<file path="src/rtl/referee_2_if.sv">
// Egress arbiter bus: four source FIFO read ports on one side, one downstream
// write port on the other, plus the arbiter's grant/idle status.
interface referee_2_if #(
    parameter int LINE_SIZE = 12
);
    logic [3:0]             empty_f_signal;
    logic [4*LINE_SIZE-1:0] data_out;
    logic                   almost_full_out;
    logic                   full_out;
    logic [3:0]             pop_signal;
    logic                   push_out;
    logic [LINE_SIZE-1:0]   data_in;
    logic [1:0]             grant;
    logic                   idle;

    modport slave (
        input  empty_f_signal, data_out, almost_full_out, full_out,
        output pop_signal, push_out, data_in, grant, idle
    );

    modport master (
        output empty_f_signal, data_out, almost_full_out, full_out,
        input  pop_signal, push_out, data_in, grant, idle
    );
endinterface

</file>
<file path="src/rtl/referee_2.sv">
// Egress referee: drains four per-class FIFOs into one downstream FIFO, one line per cycle.
// Build option STRICT_PRIORITY_EN selects fixed priority (0 highest) instead of round-robin.
module referee_2 #(
    parameter int LINE_SIZE = 12
) (
    input  logic        clk,
    input  logic        reset_L,
    input  logic [3:0]  state,
    referee_2_if.slave  bus
);
    localparam int NUM_SRC = 4;
    localparam logic [3:0] ST_ACTIVE = 4'b1000;

    logic [3:0]           pop_q;
    logic                 push_q;
    logic [LINE_SIZE-1:0] data_q;
    logic [1:0]           grant_q;
    logic                 idle_q;
    logic                 inflight;
    logic [1:0]           sel;
    logic                 found;
    logic                 can_pop;

`ifdef STRICT_PRIORITY_EN
    // Descending scan so the lowest non-empty index is written last and wins.
    always_comb begin
        sel   = '0;
        found = 1'b0;
        for (int i = NUM_SRC - 1; i >= 0; i--) begin
            if (!bus.empty_f_signal[i]) begin
                sel   = 2'(i);
                found = 1'b1;
            end
        end
    end
`else
    logic [1:0] rr;
    logic [1:0] idx;

    // Scan offsets 3..0 from rr; the smallest offset to a non-empty source wins.
    always_comb begin
        sel   = '0;
        found = 1'b0;
        idx   = '0;
        for (int i = NUM_SRC - 1; i >= 0; i--) begin
            idx = rr + 2'(i);
            if (!bus.empty_f_signal[idx]) begin
                sel   = idx;
                found = 1'b1;
            end
        end
    end

    always_ff @(posedge clk) begin
        if (!reset_L)
            rr <= '0;
        else if (can_pop)
            rr <= sel + 2'd1;
    end
`endif

    assign can_pop = (state == ST_ACTIVE) && !bus.almost_full_out && !bus.full_out && found;

    always_ff @(posedge clk) begin
        if (!reset_L) begin
            pop_q    <= '0;
            push_q   <= 1'b0;
            data_q   <= '0;
            grant_q  <= '0;
            idle_q   <= 1'b1;
            inflight <= 1'b0;
        end else begin
            pop_q    <= can_pop ? (4'b0001 << sel) : 4'b0000;
            inflight <= can_pop;
            if (can_pop)
                grant_q <= sel;
            // A line popped last cycle is pushed regardless of throttle or state.
            push_q <= inflight;
            if (inflight)
                data_q <= bus.data_out[grant_q*LINE_SIZE +: LINE_SIZE];
            idle_q <= (&bus.empty_f_signal) && !inflight;
        end
    end

    assign bus.pop_signal = pop_q;
    assign bus.push_out   = push_q;
    assign bus.data_in    = data_q;
    assign bus.grant      = grant_q;
    assign bus.idle       = idle_q;
endmodule

</file>
<file path="src/flat_wrapper.sv">
// flat-port wrapper written by rule: the top's interface ports become plain ports
module referee_2_flat 
#(
    parameter int LINE_SIZE = 12
)
  (clk, reset_L, state, bus_empty_f_signal, bus_data_out, bus_almost_full_out, bus_full_out, bus_pop_signal, bus_push_out, bus_data_in, bus_grant, bus_idle);
  referee_2_if #(.LINE_SIZE(LINE_SIZE)) bus_i ();
  input  logic clk;
  input  logic reset_L;
  input  logic [3:0] state;
  input wire logic [$bits(bus_i.empty_f_signal)-1:0] bus_empty_f_signal;
  input wire logic [$bits(bus_i.data_out)-1:0] bus_data_out;
  input wire logic [$bits(bus_i.almost_full_out)-1:0] bus_almost_full_out;
  input wire logic [$bits(bus_i.full_out)-1:0] bus_full_out;
  output wire logic [$bits(bus_i.pop_signal)-1:0] bus_pop_signal;
  output wire logic [$bits(bus_i.push_out)-1:0] bus_push_out;
  output wire logic [$bits(bus_i.data_in)-1:0] bus_data_in;
  output wire logic [$bits(bus_i.grant)-1:0] bus_grant;
  output wire logic [$bits(bus_i.idle)-1:0] bus_idle;
  assign bus_i.empty_f_signal = bus_empty_f_signal;
  assign bus_i.data_out = bus_data_out;
  assign bus_i.almost_full_out = bus_almost_full_out;
  assign bus_i.full_out = bus_full_out;
  assign bus_pop_signal = bus_i.pop_signal;
  assign bus_push_out = bus_i.push_out;
  assign bus_data_in = bus_i.data_in;
  assign bus_grant = bus_i.grant;
  assign bus_idle = bus_i.idle;
  referee_2 #(.LINE_SIZE(LINE_SIZE)) u_core (.clk(clk), .reset_L(reset_L), .state(state), .bus(bus_i));
endmodule
</file>
<file path="config.mk">
export PLATFORM = ihp-sg13g2
export DESIGN_NAME = referee_2_flat
export DESIGN_NICKNAME = d
export VERILOG_FILES = /design/src/rtl/referee_2_if.sv /design/src/rtl/referee_2.sv /design/src/flat_wrapper.sv
export SDC_FILE = /design/constraint.sdc
export NUM_CORES = 1
export LEC_CHECK = 0
export BUFFER_PORTS_ARGS = -buffer_cell sg13g2_buf_4
export CORE_UTILIZATION = 42
export DETAILED_ROUTE_END_ITERATION = 8
export GPL_TIMING_DRIVEN = 0
export PLACE_DENSITY = 0.78
export SYNTH_ARGS = -nofsm -noshare
export SYNTH_HDL_FRONTEND = slang
export SYNTH_SLANG_ARGS = --single-unit
</file>
<file path="constraint.sdc">
create_clock -name clk -period 2.3 [get_ports clk]
set_input_delay 0.46 -clock clk [delete_from_list [all_inputs] [get_ports clk]]
set_output_delay 0.46 -clock clk [all_outputs]
set_load 0.01 [all_outputs]
</file>
==> insert_results.sql, run 1 <==
INSERT INTO impl_metrics (metric_group, metric, value, unit) VALUES
('placed_design', 'cell_area_reported_after_detailed_placement', '3660', 'um2'),
('detailed_routing', 'drt-initial-drc-count', '85', ''),
('detailed_routing', 'drt_first_pass_iters', '4', ''),
('grt', 'grt_usage', '6.93', '%'),
('clock_network', 'cts_inserted_buffers', '5', ''),
('grt', 'antenna_found_initial', '0', ''),
('detailed_routing', 'via_count', '1103', ''),
('clock_network', 'cts_tree', 'built', ''),
('sta', 'slew_violations', '0', ''),
('synthesis', 'syn_area', '2340', 'um2'),
('placed_design', 'finalWeightedCongestion', '0.566', ''),
('worst_setup_path', 'criticalPathCategory', 'reg -> reg', ''),
('clock_network', 'cts_repair_resize_count', '0', ''),
('floorplan', 'initial_core_util', '44.0', '%'),
('synthesis', 'yosys.cell_count.top_type', 'sg13g2_dfrbpq_1', ''),
('worst_setup_path', 'timing.rr.end', 'u_core.bus.data_in[5]$_SDFFE_PN0P_', ''),
('pwr', 'vdd.ir_drop.worst', '2.75', 'mV'),
('placed_design', 'dpl_ws', '872', 'ps'),
('clock_network', 'ctsLongestPathBuffers', '2', ''),
('sta', 'max_slew_margin', '82.3', '%'),
('worst_setup_path', 'reg2reg_depth', '6', ''),
('placed_design', 'numPortBuffers', '78', ''),
('worst_setup_path', 'worst_path_max_delay_cell', 'sg13g2_mux4_1', ''),
('worst_setup_path', 'critical-path-max-stage-delay', '320', 'ps'),
('sta', 'final.setup.tns', '0', 'ps'),
('synthesis', 'yosys.area.top_type', 'sg13g2_dfrbpq_1', ''),
('floorplan', 'floorplan.die_area', '12000', 'um2'),
('final_layout', 'antenna-diode-count', '0', ''),
('final_layout', 'finish.net_count', '275', ''),
('final_layout', 'drive_gt1_share', '40.7', '%'),
('floorplan', 'fp.coreArea', '5310', 'um2'),
('pwr', 'power_per_cell_area', '214', 'nW/um2'),
('clock_network', 'cts_hold_buffers', '0', ''),
('final_layout', 'postLayoutCoreUtil', '70.5', '%'),
('worst_setup_path', 'crit_chain', 'buf_2 -> buf_8 -> buf_1 -> mux4_1 -> mux2_1 -> and2_1', ''),
('worst_setup_path', 'regToRegStartpoint', 'u_core.bus.grant[0]$_SDFFE_PN0P_', ''),
('synthesis', 'yosysWarnings', '1', ''),
('pwr', 'power.share.combinational', '11.4', '%'),
('worst_setup_path', 'critical_path_data_arrival_time', '1460', 'ps'),
('sta', 'drv_fanout', '0', ''),
('grt', 'grt_pass1_wl', '8.99', 'mm'),
('sta', 'setup_ws', '921', 'ps'),
('pwr', 'switching_power', '114', 'uW'),
('sta', 'fin_skew', '4.97', 'ps'),
('floorplan', 'fp.dieH', '110', 'um'),
('hold_path', 'min_to', 'u_core.rr[0]$_SDFFE_PN0P_', ''),
('synthesis', 'dominantRegCellSynth', 'sg13g2_dfrbpq_1', ''),
('floorplan', 'ios', '80', ''),
('synthesis', 'postSynthAreaPerCell', '22.7', 'um2'),
('clock_network', 'postCtsSetupRepairBufs', '0', ''),
('pwr', 'power.share.sequential', '67.7', '%'),
('clock_network', 'clk-insertion-delay-late', '190', 'ps'),
('synthesis', 'number_of_flip_flops_and_latches_in_the_synthesized_netlist', '23', ''),
('detailed_routing', 'detail-route-antenna-nets', '0', ''),
('worst_setup_path', 'crit_fanout', '8', ''),
('run', 'timing.max_cap.violations', '0', ''),
('outcome', 'outcome', 'finished, final reports clean', ''),
('clock_network', 'cts-root-buf', 'sg13g2_buf_4', ''),
('detailed_routing', 'routed_wirelength', '5.83', 'mm'),
('synthesis', 'yosysSeqAreaShare', '48.3', '%'),
('synthesis', 'yosys.area.top_type_share', '48.3', '%'),
('final_layout', 'flow.area_growth_from_synthesis', '60.2', '%'),
('synthesis', 'synth.area.top_cells', 'sg13g2_dfrbpq_1 48%, sg13g2_mux4_1 20%, sg13g2_mux2_1 11%', ''),
('final_layout', 'postLayoutCellArea', '3740', 'um2'),
('synthesis', 'synthCells', '103', ''),
('hold_path', 'hp-start', 'u_core.rr[0]$_SDFFE_PN0P_', ''),
('worst_setup_path', 'required', '2380', 'ps'),
('pwr', 'power_report.internal_total', '687', 'uW'),
('clock_network', 'max_h_tree_level', '2', ''),
('sta', 'layout_min_cycle_time', '1380', 'ps'),
('sta', 'max_freq', '725', 'MHz');
power groups by stage:
stage | clock network [mW] | registers (mW) | logic [mW]
floorplan | 0 | 0.550 | 0.0267
CTS | 0.171 | 0.543 | 0.0909
finish | 0.167 | 0.543 | 0.0915
global route | 0.185 | 0.542 | 0.0982
detailed placement | 0 | 0.550 | 0.0907
global placement | 0 | 0.550 | 0.0865
flip-flops by register name, summed over array words and instances (netlist names):
name,cells
u_core.bus.grant,2
u_core.bus.push_out,1
u_core.bus.idle,1
u_core.inflight,1
u_core.bus.pop_signal,4
u_core.rr,2
u_core.bus.data_in,12
cells by family after synthesis:
family          count (synthesis)  share of synthesized area, %
other cells                     1                         0.311
buf+inv                        11                          4.04
simple gates                   30                          11.8
mux                            26                          30.5
xor+xnor                        1                         0.622
compound gates                 11                          4.51
flops                          23                          48.3
metrics by stage:
step	hold WS [ps]	total power, mW	std cells
global route	412	0.826	214
floorplan	331	0.577	125
detailed placement	366	0.640	208
CTS	379	0.805	214
global placement	355	0.636	203
finish	382	0.801	214
placed cells by master (no fill, tap or decap), drive strengths merged, types with 2 or more instances in the layout:
cell type	netlist	routed
mux2	14	14
buf	8	96
mux4	12	12
nor3	2	2
a21oi	5	5
dfrbpq	23	23
o21ai	5	5
nand2b	3	3
nor2	3	3
tiehi	1	23
inv	3	4
and2	15	15
routing by layer:
| metal | GRT usage [%] | wire [um] | vias to the layer above |
|---|---|---|---|
| Metal1 | - | - | 608 |
| Metal2 | 19.0 | 3430 | 487 |
| Metal3 | 9.95 | 2370 | 8 |
| Metal4 | 0 | 29 | 0 |
| Metal5 | 0 | 0 | - |
worst max path at each step:
stage	slack, ps	endpoint	cells after the start	startpoint
global placement	940	u_core.bus.grant[0]$_SDFFE_PN0P_	6	bus_empty_f_signal[0]
finish	920	u_core.bus.data_in[5]$_SDFFE_PN0P_	6	u_core.bus.grant[0]$_SDFFE_PN0P_
detailed placement	870	u_core.bus.pop_signal[1]$_SDFF_PP0_	6	bus_empty_f_signal[0]
CTS	920	u_core.bus.data_in[8]$_SDFFE_PN0P_	6	u_core.bus.grant[0]$_SDFFE_PN0P_
global route	850	u_core.bus.data_in[5]$_SDFFE_PN0P_	6	u_core.bus.grant[0]$_SDFFE_PN0P_
floorplan	1070	u_core.bus.grant[0]$_SDFFE_PN0P_	5	state[2]
critical path: cells and delay by family (launching register included):
family                 cells  cell delay, ps
and+or+nand+nor            1              80
muxes                      2             440
buffers and inverters      3             560
DFF                        1             190
layout make-up:
| class | instances | area, um2 |
|---|---|---|
| Clock inverter | 1 | 5.44 |
| Fill cell | 242 | 1570 |
| Tie cell | 23 | 167 |
| Buffer | 8 | 78.0 |
| Clock buffer | 5 | 72.6 |
| Inverter | 3 | 16.3 |
| Timing Repair Buffer | 83 | 1170 |
| Sequential cell | 23 | 1130 |
| Multi-Input combinational cell | 68 | 1110 |
(Power assumes the default switching activity.)
==> inputs of run 2 (changes only) <==
- ABC_AREA: not set -> 1
- PLACE_DENSITY: 0.78 -> 0.77
- clock period: 2.3 -> 1.2 ns (I/O delays scaled with it)
==> run 2 against run 1 <==
Compared with the run above: global-route usage up 0.66 points; sequential power up 92%; wire length rose by 26%; hold slack worse by 160 ps; critical endpoint is now u_core.rr[1]$_SDFFE_PN0P_.
==> insert_results.sql, run 2 <==
INSERT INTO impl_metrics (metric_group, metric, value, unit) VALUES
('sta', 'setup_violations', '0', ''),
('final_layout', 'postLayoutCoreUtil', '66.9', '%'),
('detailed_routing', 'detail-route-antenna-nets', '0', ''),
('clock_network', 'cts_inserted_buffers', '5', ''),
('synthesis', 'yosysWarnings', '1', ''),
('worst_setup_path', 'critPathMostFrequentCell', 'sg13g2_nand2_1', ''),
('sta', 'fin_hold_ws', '218', 'ps'),
('sta', 'max_slew_margin', '92.2', '%'),
('worst_setup_path', 'r2r_setup_slk', '90', 'ps'),
('run', 'timing.max_cap.violations', '0', ''),
('placed_design', 'dp_hpwl', '6.34', 'mm'),
('worst_setup_path', 'regToRegStartpoint', 'u_core.rr[0]$_SDFFE_PN0P_', ''),
('final_layout', 'antenna-diode-count', '0', ''),
('floorplan', 'row_count', '21', ''),
('grt', 'first_global_vias', '1722', ''),
('floorplan', 'fp.coreArea', '6520', 'um2'),
('placed_design', 'cell_area_reported_after_detailed_placement', '4230', 'um2'),
('synthesis', 'yosys.cell_count.top_type', 'sg13g2_nand2_1', ''),
('floorplan', 'initial_core_util', '43.9', '%'),
('pwr', 'total_power', '1.59', 'mW'),
('detailed_routing', 'drt-initial-drc-count', '63', ''),
('grt', 'antenna_found_initial', '0', ''),
('sta', 'max_freq', '900', 'MHz'),
('detailed_routing', 'via_count', '1667', ''),
('sta', 'setup_ws', '88.3', 'ps'),
('clock_network', 'cts_hold_buffers', '0', ''),
('final_layout', 'largest_register_ff_count', '12', ''),
('sta', 'drv_fanout', '0', ''),
('hold_path', 'min_path_type', 'in -> reg', ''),
('final_layout', 'finish.net_count', '387', ''),
('synthesis', 'syn_area', '2860', 'um2'),
('clock_network', 'clk-insertion-delay-late', '190', 'ps'),
('clock_network', 'max_h_tree_level', '2', ''),
('worst_setup_path', 'timing.critical_path.from_type', 'register', ''),
('synthesis', 'synth.area.top_cells', 'sg13g2_dfrbpq_1 39%, sg13g2_nand2_1 8.1%, sg13g2_a21oi_1 7.9%', ''),
('worst_setup_path', 'critical_path_data_arrival_time', '1180', 'ps'),
('grt', 'remaining_overflow_grt', '0', ''),
('synthesis', 'number_of_flip_flops_and_latches_in_the_synthesized_netlist', '23', ''),
('detailed_routing', 'drcViolationCount', '0', ''),
('detailed_routing', 'drt_first_pass_iters', '4', ''),
('final_layout', 'drive_gt1_share', '34.7', '%'),
('worst_setup_path', 'criticalPathCategory', 'reg -> reg', ''),
('clock_network', 'clk_pin_slew_worst_paths', '50', 'ps'),
('synthesis', 'postSynthAreaPerCell', '13.7', 'um2'),
('hold_path', 'hp-start', 'reset_L', ''),
('detailed_routing', 'avgRoutedWirePerCell', '22.5', 'um'),
('pwr', 'power_per_cell_area', '363', 'nW/um2'),
('worst_setup_path', 'crit_chain', 'buf_16 -> buf_16 -> inv_8 -> nand2_1 -> nand2_1 -> nand2_1 -> nor2_2 -> nor2_2 -> nand2_2 -> a21oi_2 -> nand2_2 -> nand3_1', ''),
('grt', 'grt_pass1_wl', '11.6', 'mm'),
('placed_design', 'dpl_ws', '-128', 'ps'),
('synthesis', 'yosysSeqAreaShare', '39.4', '%'),
('sta', 'worstMarginPinSlew', '196', 'ps'),
('synthesis', 'dominantRegCellSynth', 'sg13g2_dfrbpq_1', ''),
('grt', 'grt_usage', '7.59', '%'),
('sta', 'layout_min_cycle_time', '1110', 'ps'),
('final_layout', 'most-common-layout-cells', '84 x sg13g2_buf_4, 31 x sg13g2_nand2_1, 28 x sg13g2_inv_1, 25 x sg13g2_a21oi_1, 23 x sg13g2_tiehi', ''),
('clock_network', 'ctsLongestPathBuffers', '2', ''),
('sta', 'final.setup.tns', '0', 'ps'),
('floorplan', 'dieWidth', '117', 'um'),
('final_layout', 'final.fill_count', '339', ''),
('sta', 'slew_violations', '0', ''),
('worst_setup_path', 'critical_path_buf_inv_count', '3', ''),
('final_layout', 'layout_commonest_cell', 'sg13g2_buf_4', ''),
('floorplan', 'ios', '80', ''),
('worst_setup_path', 'worst_path_max_delay_cell', 'sg13g2_dfrbpq_2', ''),
('worst_setup_path', 'reg2reg_depth', '12', ''),
('placed_design', 'numPortBuffers', '79', ''),
('clock_network', 'cts.sinks', '23', ''),
('worst_setup_path', 'timing.rr.end', 'u_core.rr[1]$_SDFFE_PN0P_', ''),
('final_layout', 'stdcell_count', '326', ''),
('clock_network', 'cts-root-buf', 'sg13g2_buf_4', ''),
('worst_setup_path', 'crit_fanout', '8', ''),
('outcome', 'outcome', 'finished, final reports clean', ''),
('worst_setup_path', 'crit_path_end_kind', 'register', ''),
('worst_setup_path', 'critical_path.top_delay_family', 'simple AND/OR/NAND/NOR gates', ''),
('sta', 'fin_skew', '6.54', 'ps'),
('placed_design', 'finalWeightedCongestion', '0.538', ''),
('sta', 'layout_worst_path_cycle_share', '92.6', '%'),
('detailed_routing', 'routed_wirelength', '7.34', 'mm'),
('detailed_routing', 'vias_per_cell', '5.11', ''),
('pwr', 'leakage', '169', 'nW'),
('synthesis', 'yosys.area.top_type_share', '39.4', '%'),
('final_layout', 'flow.area_growth_from_synthesis', '52.6', '%'),
('synthesis', 'synthCells', '209', ''),
('pwr', 'vdd.ir_drop.worst', '2.22', 'mV'),
('synthesis', 'yosys.area.top_type', 'sg13g2_dfrbpq_1', ''),
('clock_network', 'cts_tree', 'built', ''),
('hold_path', 'min_to', 'u_core.bus.data_in[0]$_SDFFE_PN0P_', ''),
('floorplan', 'floorplan.die_area', '13800', 'um2'),
('placed_design', 'dpl.cell_count', '319', ''),
('floorplan', 'tapcell.inserted', '0', ''),
('hold_path', 'holdPathStages', '3', ''),
('synthesis', 'synth.lib_cells_used.distinct', '25', ''),
('grt', 'pin_count_of_the_biggest_net_entering_global_routing', '9', ''),
('floorplan', 'fp.dieH', '117', 'um'),
('sta', 'hold_viol_final', '0', ''),
('synthesis', 'synth.top_cells.by_count', '32 x sg13g2_nand2_1, 27 x sg13g2_inv_1, 25 x sg13g2_a21oi_1', ''),
('worst_setup_path', 'critical-path-max-stage-delay', '200', 'ps'),
('worst_setup_path', 'required', '1270', 'ps'),
('final_layout', 'postLayoutCellArea', '4360', 'um2');
## run 2: cell types whose count changed in the layout (fill, tap and decap cells not counted), sizes merged, moves of 2 or more
cell,delta
mux2,-2
nand2,+43
nand3,+4
a21oi,+21
and2,-15
mux4,-12
buf,+9
inv,+26
nor2,+10
nand2b,+10
o21ai,+9
a22oi,+12
## run 2: cells by family (layout without fill, tap and decap cells)
group | after synthesis | in the layout | share of synthesized area [%]
DFF | 23 | 23 | 39.4
AOI/OAI and AO/OA | 53 | 53 | 17.9
xor gates and xnor gates | 2 | 2 | 1.02
other | 1 | 23 | 0.254
muxes | 12 | 12 | 7.62
and+or+nand+nor | 78 | 78 | 23.5
buffers and inverters | 40 | 135 | 10.3
## run 2: repair_timing
| item | in CTS | in global routing |
|---|---|---|
| hold endpoints to repair | 0 | 0 |
| endpoints found under the setup margin | 9 | 14 |
| setup buffers | 0 | 1 |
| pin swaps | 1 | 2 |
| resized for setup | 3 | 5 |
## run 2: cell type report
class / count / area, um2 / area share, %
multi-input cells: 145 / 1430 / 32.9
repair buffers: 89 / 1260 / 28.9
flip-flops and latches: 23 / 1130 / 25.9
inverters: 29 / 172 / 3.95
tie cells: 23 / 167 / 3.83
plain buffers: 11 / 122 / 2.79
clock buffers: 5 / 72.6 / 1.66
clock inverters: 1 / 5.44 / 0.125
## run 2: per-layer routing
metal   vias up  track usage [%]  wire, um
Metal4        0            0.413       247
Metal1      909                -         -
Metal2      722             18.6      3710
Metal5        -                0         0
Metal3       36             12.2      3380
## run 2: worst max path at each step
stage / cells after the start / end / from
after floorplan: 11 / u_core.rr[1]$_SDFFE_PN0P_ / u_core.rr[0]$_SDFFE_PN0P_
after global placement: 11 / u_core.rr[1]$_SDFFE_PN0P_ / u_core.rr[0]$_SDFFE_PN0P_
after detailed placement: 12 / u_core.rr[1]$_SDFFE_PN0P_ / u_core.rr[0]$_SDFFE_PN0P_
after CTS: 12 / u_core.rr[1]$_SDFFE_PN0P_ / u_core.rr[0]$_SDFFE_PN0P_
after global routing: 10 / u_core.rr[1]$_SDFFE_PN0P_ / u_core.rr[0]$_SDFFE_PN0P_
final: 12 / u_core.rr[1]$_SDFFE_PN0P_ / u_core.rr[0]$_SDFFE_PN0P_
## run 2: report_power, final
| part | switching (mW) | internal (mW) |
|---|---|---|
| clock network | 0.165 | 0.156 |
| logic | 0.0816 | 0.140 |
| registers | 0.00218 | 1.04 |
| total | 0.249 | 1.34 |
## run 2: worst reg2reg max path: cells and delay by family, from the launching register on
kind	cells	stage delay (ps)
simple gates	8	510
compound gates	1	100
buf+inv	3	180
flops	1	200
==> inputs of run 3 (changes only) <==
- PLACE_DENSITY: 0.77 -> 0.74
- SLEW_MARGIN: not set -> 30
- clock period: 1.2 -> 1.3 ns (I/O delays scaled with it)
==> run 3 against run 2 <==
Compared with the run above: die area unchanged; first-iteration DRC count shrank 11%; core utilization shrank 0.53 points.
==> insert_results.sql, run 3 (same netlist as run 2, synthesis figures left out) <==
INSERT INTO impl_metrics (metric_group, metric, value, unit) VALUES
('outcome', 'outcome', 'finished, final reports clean', ''),
('floorplan', 'floorplan.die_area', '13800', 'um2'),
('worst_setup_path', 'regToRegStartpoint', 'u_core.bus.grant[0]$_SDFFE_PN0P_', ''),
('final_layout', 'postLayoutCellArea', '4330', 'um2'),
('worst_setup_path', 'worst_path_max_delay_cell', 'sg13g2_buf_1', ''),
('hold_path', 'holdPathStages', '3', ''),
('final_layout', 'final.fill_count', '346', ''),
('clock_network', 'clk_pin_slew_worst_paths', '50', 'ps'),
('final_layout', 'largest_register_ff_count', '12', ''),
('final_layout', 'finish.net_count', '387', ''),
('pwr', 'power_per_cell_area', '339', 'nW/um2'),
('worst_setup_path', 'crit_start', 'u_core.bus.grant[0]$_SDFFE_PN0P_', ''),
('final_layout', 'antenna-diode-count', '0', ''),
('final_layout', 'layout_commonest_cell', 'sg13g2_buf_4', ''),
('sta', 'fin_hold_ws', '234', 'ps'),
('grt', 'grt_pass1_wl', '11.3', 'mm'),
('detailed_routing', 'vias_per_cell', '5.09', ''),
('floorplan', 'initial_core_util', '43.9', '%'),
('grt', 'pin_count_of_the_biggest_net_entering_global_routing', '9', ''),
('sta', 'layout_worst_path_cycle_share', '92.4', '%'),
('sta', 'layout_min_cycle_time', '1200', 'ps'),
('final_layout', 'drive_gt1_share', '34.0', '%'),
('placed_design', 'finalWeightedCongestion', '0.540', ''),
('hold_path', 'hp-start', 'reset_L', ''),
('sta', 'drv_fanout', '0', ''),
('worst_setup_path', 'critical-path-max-stage-delay', '220', 'ps'),
('clock_network', 'cts_inserted_buffers', '5', ''),
('pwr', 'vdd.ir_drop.worst', '3.76', 'mV'),
('sta', 'hold_viol_final', '0', ''),
('worst_setup_path', 'criticalPathCategory', 'reg -> reg', ''),
('floorplan', 'ios', '80', ''),
('sta', 'max_freq', '833', 'MHz'),
('worst_setup_path', 'crit_path_end_kind', 'register', ''),
('worst_setup_path', 'critPathMostFrequentCell', 'sg13g2_buf_2', ''),
('floorplan', 'tapcell.inserted', '0', ''),
('final_layout', 'postLayoutCoreUtil', '66.4', '%'),
('placed_design', 'cell_area_reported_after_detailed_placement', '4230', 'um2'),
('detailed_routing', 'drcViolationCount', '0', ''),
('pwr', 'leakage', '167', 'nW'),
('detailed_routing', 'via_count', '1658', ''),
('sta', 'setup_violations', '0', ''),
('grt', 'antenna_found_initial', '0', ''),
('clock_network', 'cts.sinks', '23', ''),
('worst_setup_path', 'crit_chain', 'buf_2 -> buf_2 -> buf_1 -> mux2_1 -> a22oi_1 -> a21oi_1', ''),
('grt', 'grt_usage', '7.47', '%'),
('sta', 'unrepaired_setup_endpoints_after_global_routing', 'no', ''),
('clock_network', 'ctsLongestPathBuffers', '2', ''),
('placed_design', 'numPortBuffers', '79', ''),
('floorplan', 'row_count', '21', ''),
('grt', 'remaining_overflow_grt', '0', ''),
('final_layout', 'ff_latch_area', '1130', 'um2'),
('detailed_routing', 'avgRoutedWirePerCell', '23.2', 'um'),
('worst_setup_path', 'critical_path_data_arrival_time', '1270', 'ps'),
('worst_setup_path', 'timing.critical_path.from_type', 'register', ''),
('detailed_routing', 'drt-initial-drc-count', '56', ''),
('worst_setup_path', 'reg2reg_depth', '6', ''),
('clock_network', 'cts-root-buf', 'sg13g2_buf_4', ''),
('worst_setup_path', 'crit_fanout', '8', ''),
('clock_network', 'clk-insertion-delay-late', '190', 'ps'),
('sta', 'slew_violations', '0', ''),
('sta', 'max_slew_margin', '90.8', '%'),
('detailed_routing', 'routed_wirelength', '7.56', 'mm'),
('final_layout', 'multiInputGateArea', '1430', 'um2'),
('floorplan', 'dieWidth', '117', 'um'),
('clock_network', 'cts_hold_buffers', '0', ''),
('sta', 'fin_skew', '7.98', 'ps'),
('final_layout', 'most-common-layout-cells', '85 x sg13g2_buf_4, 32 x sg13g2_nand2_1, 28 x sg13g2_inv_1, 25 x sg13g2_a21oi_1, 23 x sg13g2_tiehi', ''),
('clock_network', 'max_h_tree_level', '2', ''),
('clock_network', 'cts_tree', 'built', ''),
('worst_setup_path', 'r2r_setup_slk', '100', 'ps'),
('run', 'timing.max_cap.violations', '0', ''),
('final_layout', 'flow.area_growth_from_synthesis', '51.4', '%'),
('placed_design', 'dp_hpwl', '6.50', 'mm'),
('hold_path', 'min_path_type', 'in -> reg', ''),
('grt', 'first_global_vias', '1651', ''),
('floorplan', 'fp.dieH', '117', 'um'),
('worst_setup_path', 'required', '1370', 'ps'),
('detailed_routing', 'detail-route-antenna-nets', '0', ''),
('floorplan', 'fp.coreArea', '6520', 'um2'),
('detailed_routing', 'drt_first_pass_iters', '4', ''),
('sta', 'worstMarginPinSlew', '232', 'ps');
## run 3: path summary, 6_finish.rpt
path                                         to
min reg2reg  u_core.bus.data_in[0]$_SDFFE_PN0P_
max reg2reg  u_core.bus.data_in[2]$_SDFFE_PN0P_
min          u_core.bus.data_in[0]$_SDFFE_PN0P_
max          u_core.bus.data_in[2]$_SDFFE_PN0P_
## run 3: report_power, final
part,switching [mW],internal (mW),total (mW)
combinational,0.0740,0.128,0.202
sequential,0.00197,0.960,0.962
clock,0.156,0.144,0.300
total,0.232,1.23,1.46
## run 3: stage by stage
stage	std cells	total power [mW]	setup slack (ps)	TNS, ps
6_report	326	1.46	98.8	0
5_1_grt	326	1.51	8.56	0
4_1_cts	325	1.47	35.3	0
3_5_place_dp	319	1.17	-36.2	-134
3_3_place_gp	310	1.17	219	0
2_1_floorplan	231	1.05	349	0
## run 3: layout make-up
class,count,area share (%)
tie cells,23,3.86
clock inverters,1,0.126
flip-flops and latches,23,26.1
clock buffers,5,1.68
plain buffers,11,2.81
inverters,29,3.98
repair buffers,89,28.3
multi-input cells,145,33.1
## run 3: critical path: cells and delay by family, from the launching register on
kind,cells,cell delay [ps]
compound gates,2,190
buf+inv,3,470
flops,1,190
mux,1,220
## run 3: layer usage
metal	up-vias	track usage, %	wire, um
Metal1	908	-	-
Metal2	728	19.6	4320
Metal3	20	11.4	3180
Metal4	2	0	57
Metal5	-	0	1
## run 3: repair_timing
item / 4_1_cts / 5_1_grt
setup buffers: 0 / 1
setup endpoints to repair: 8 / 6
resized for setup: 1 / 3
pin swaps: 0 / 3
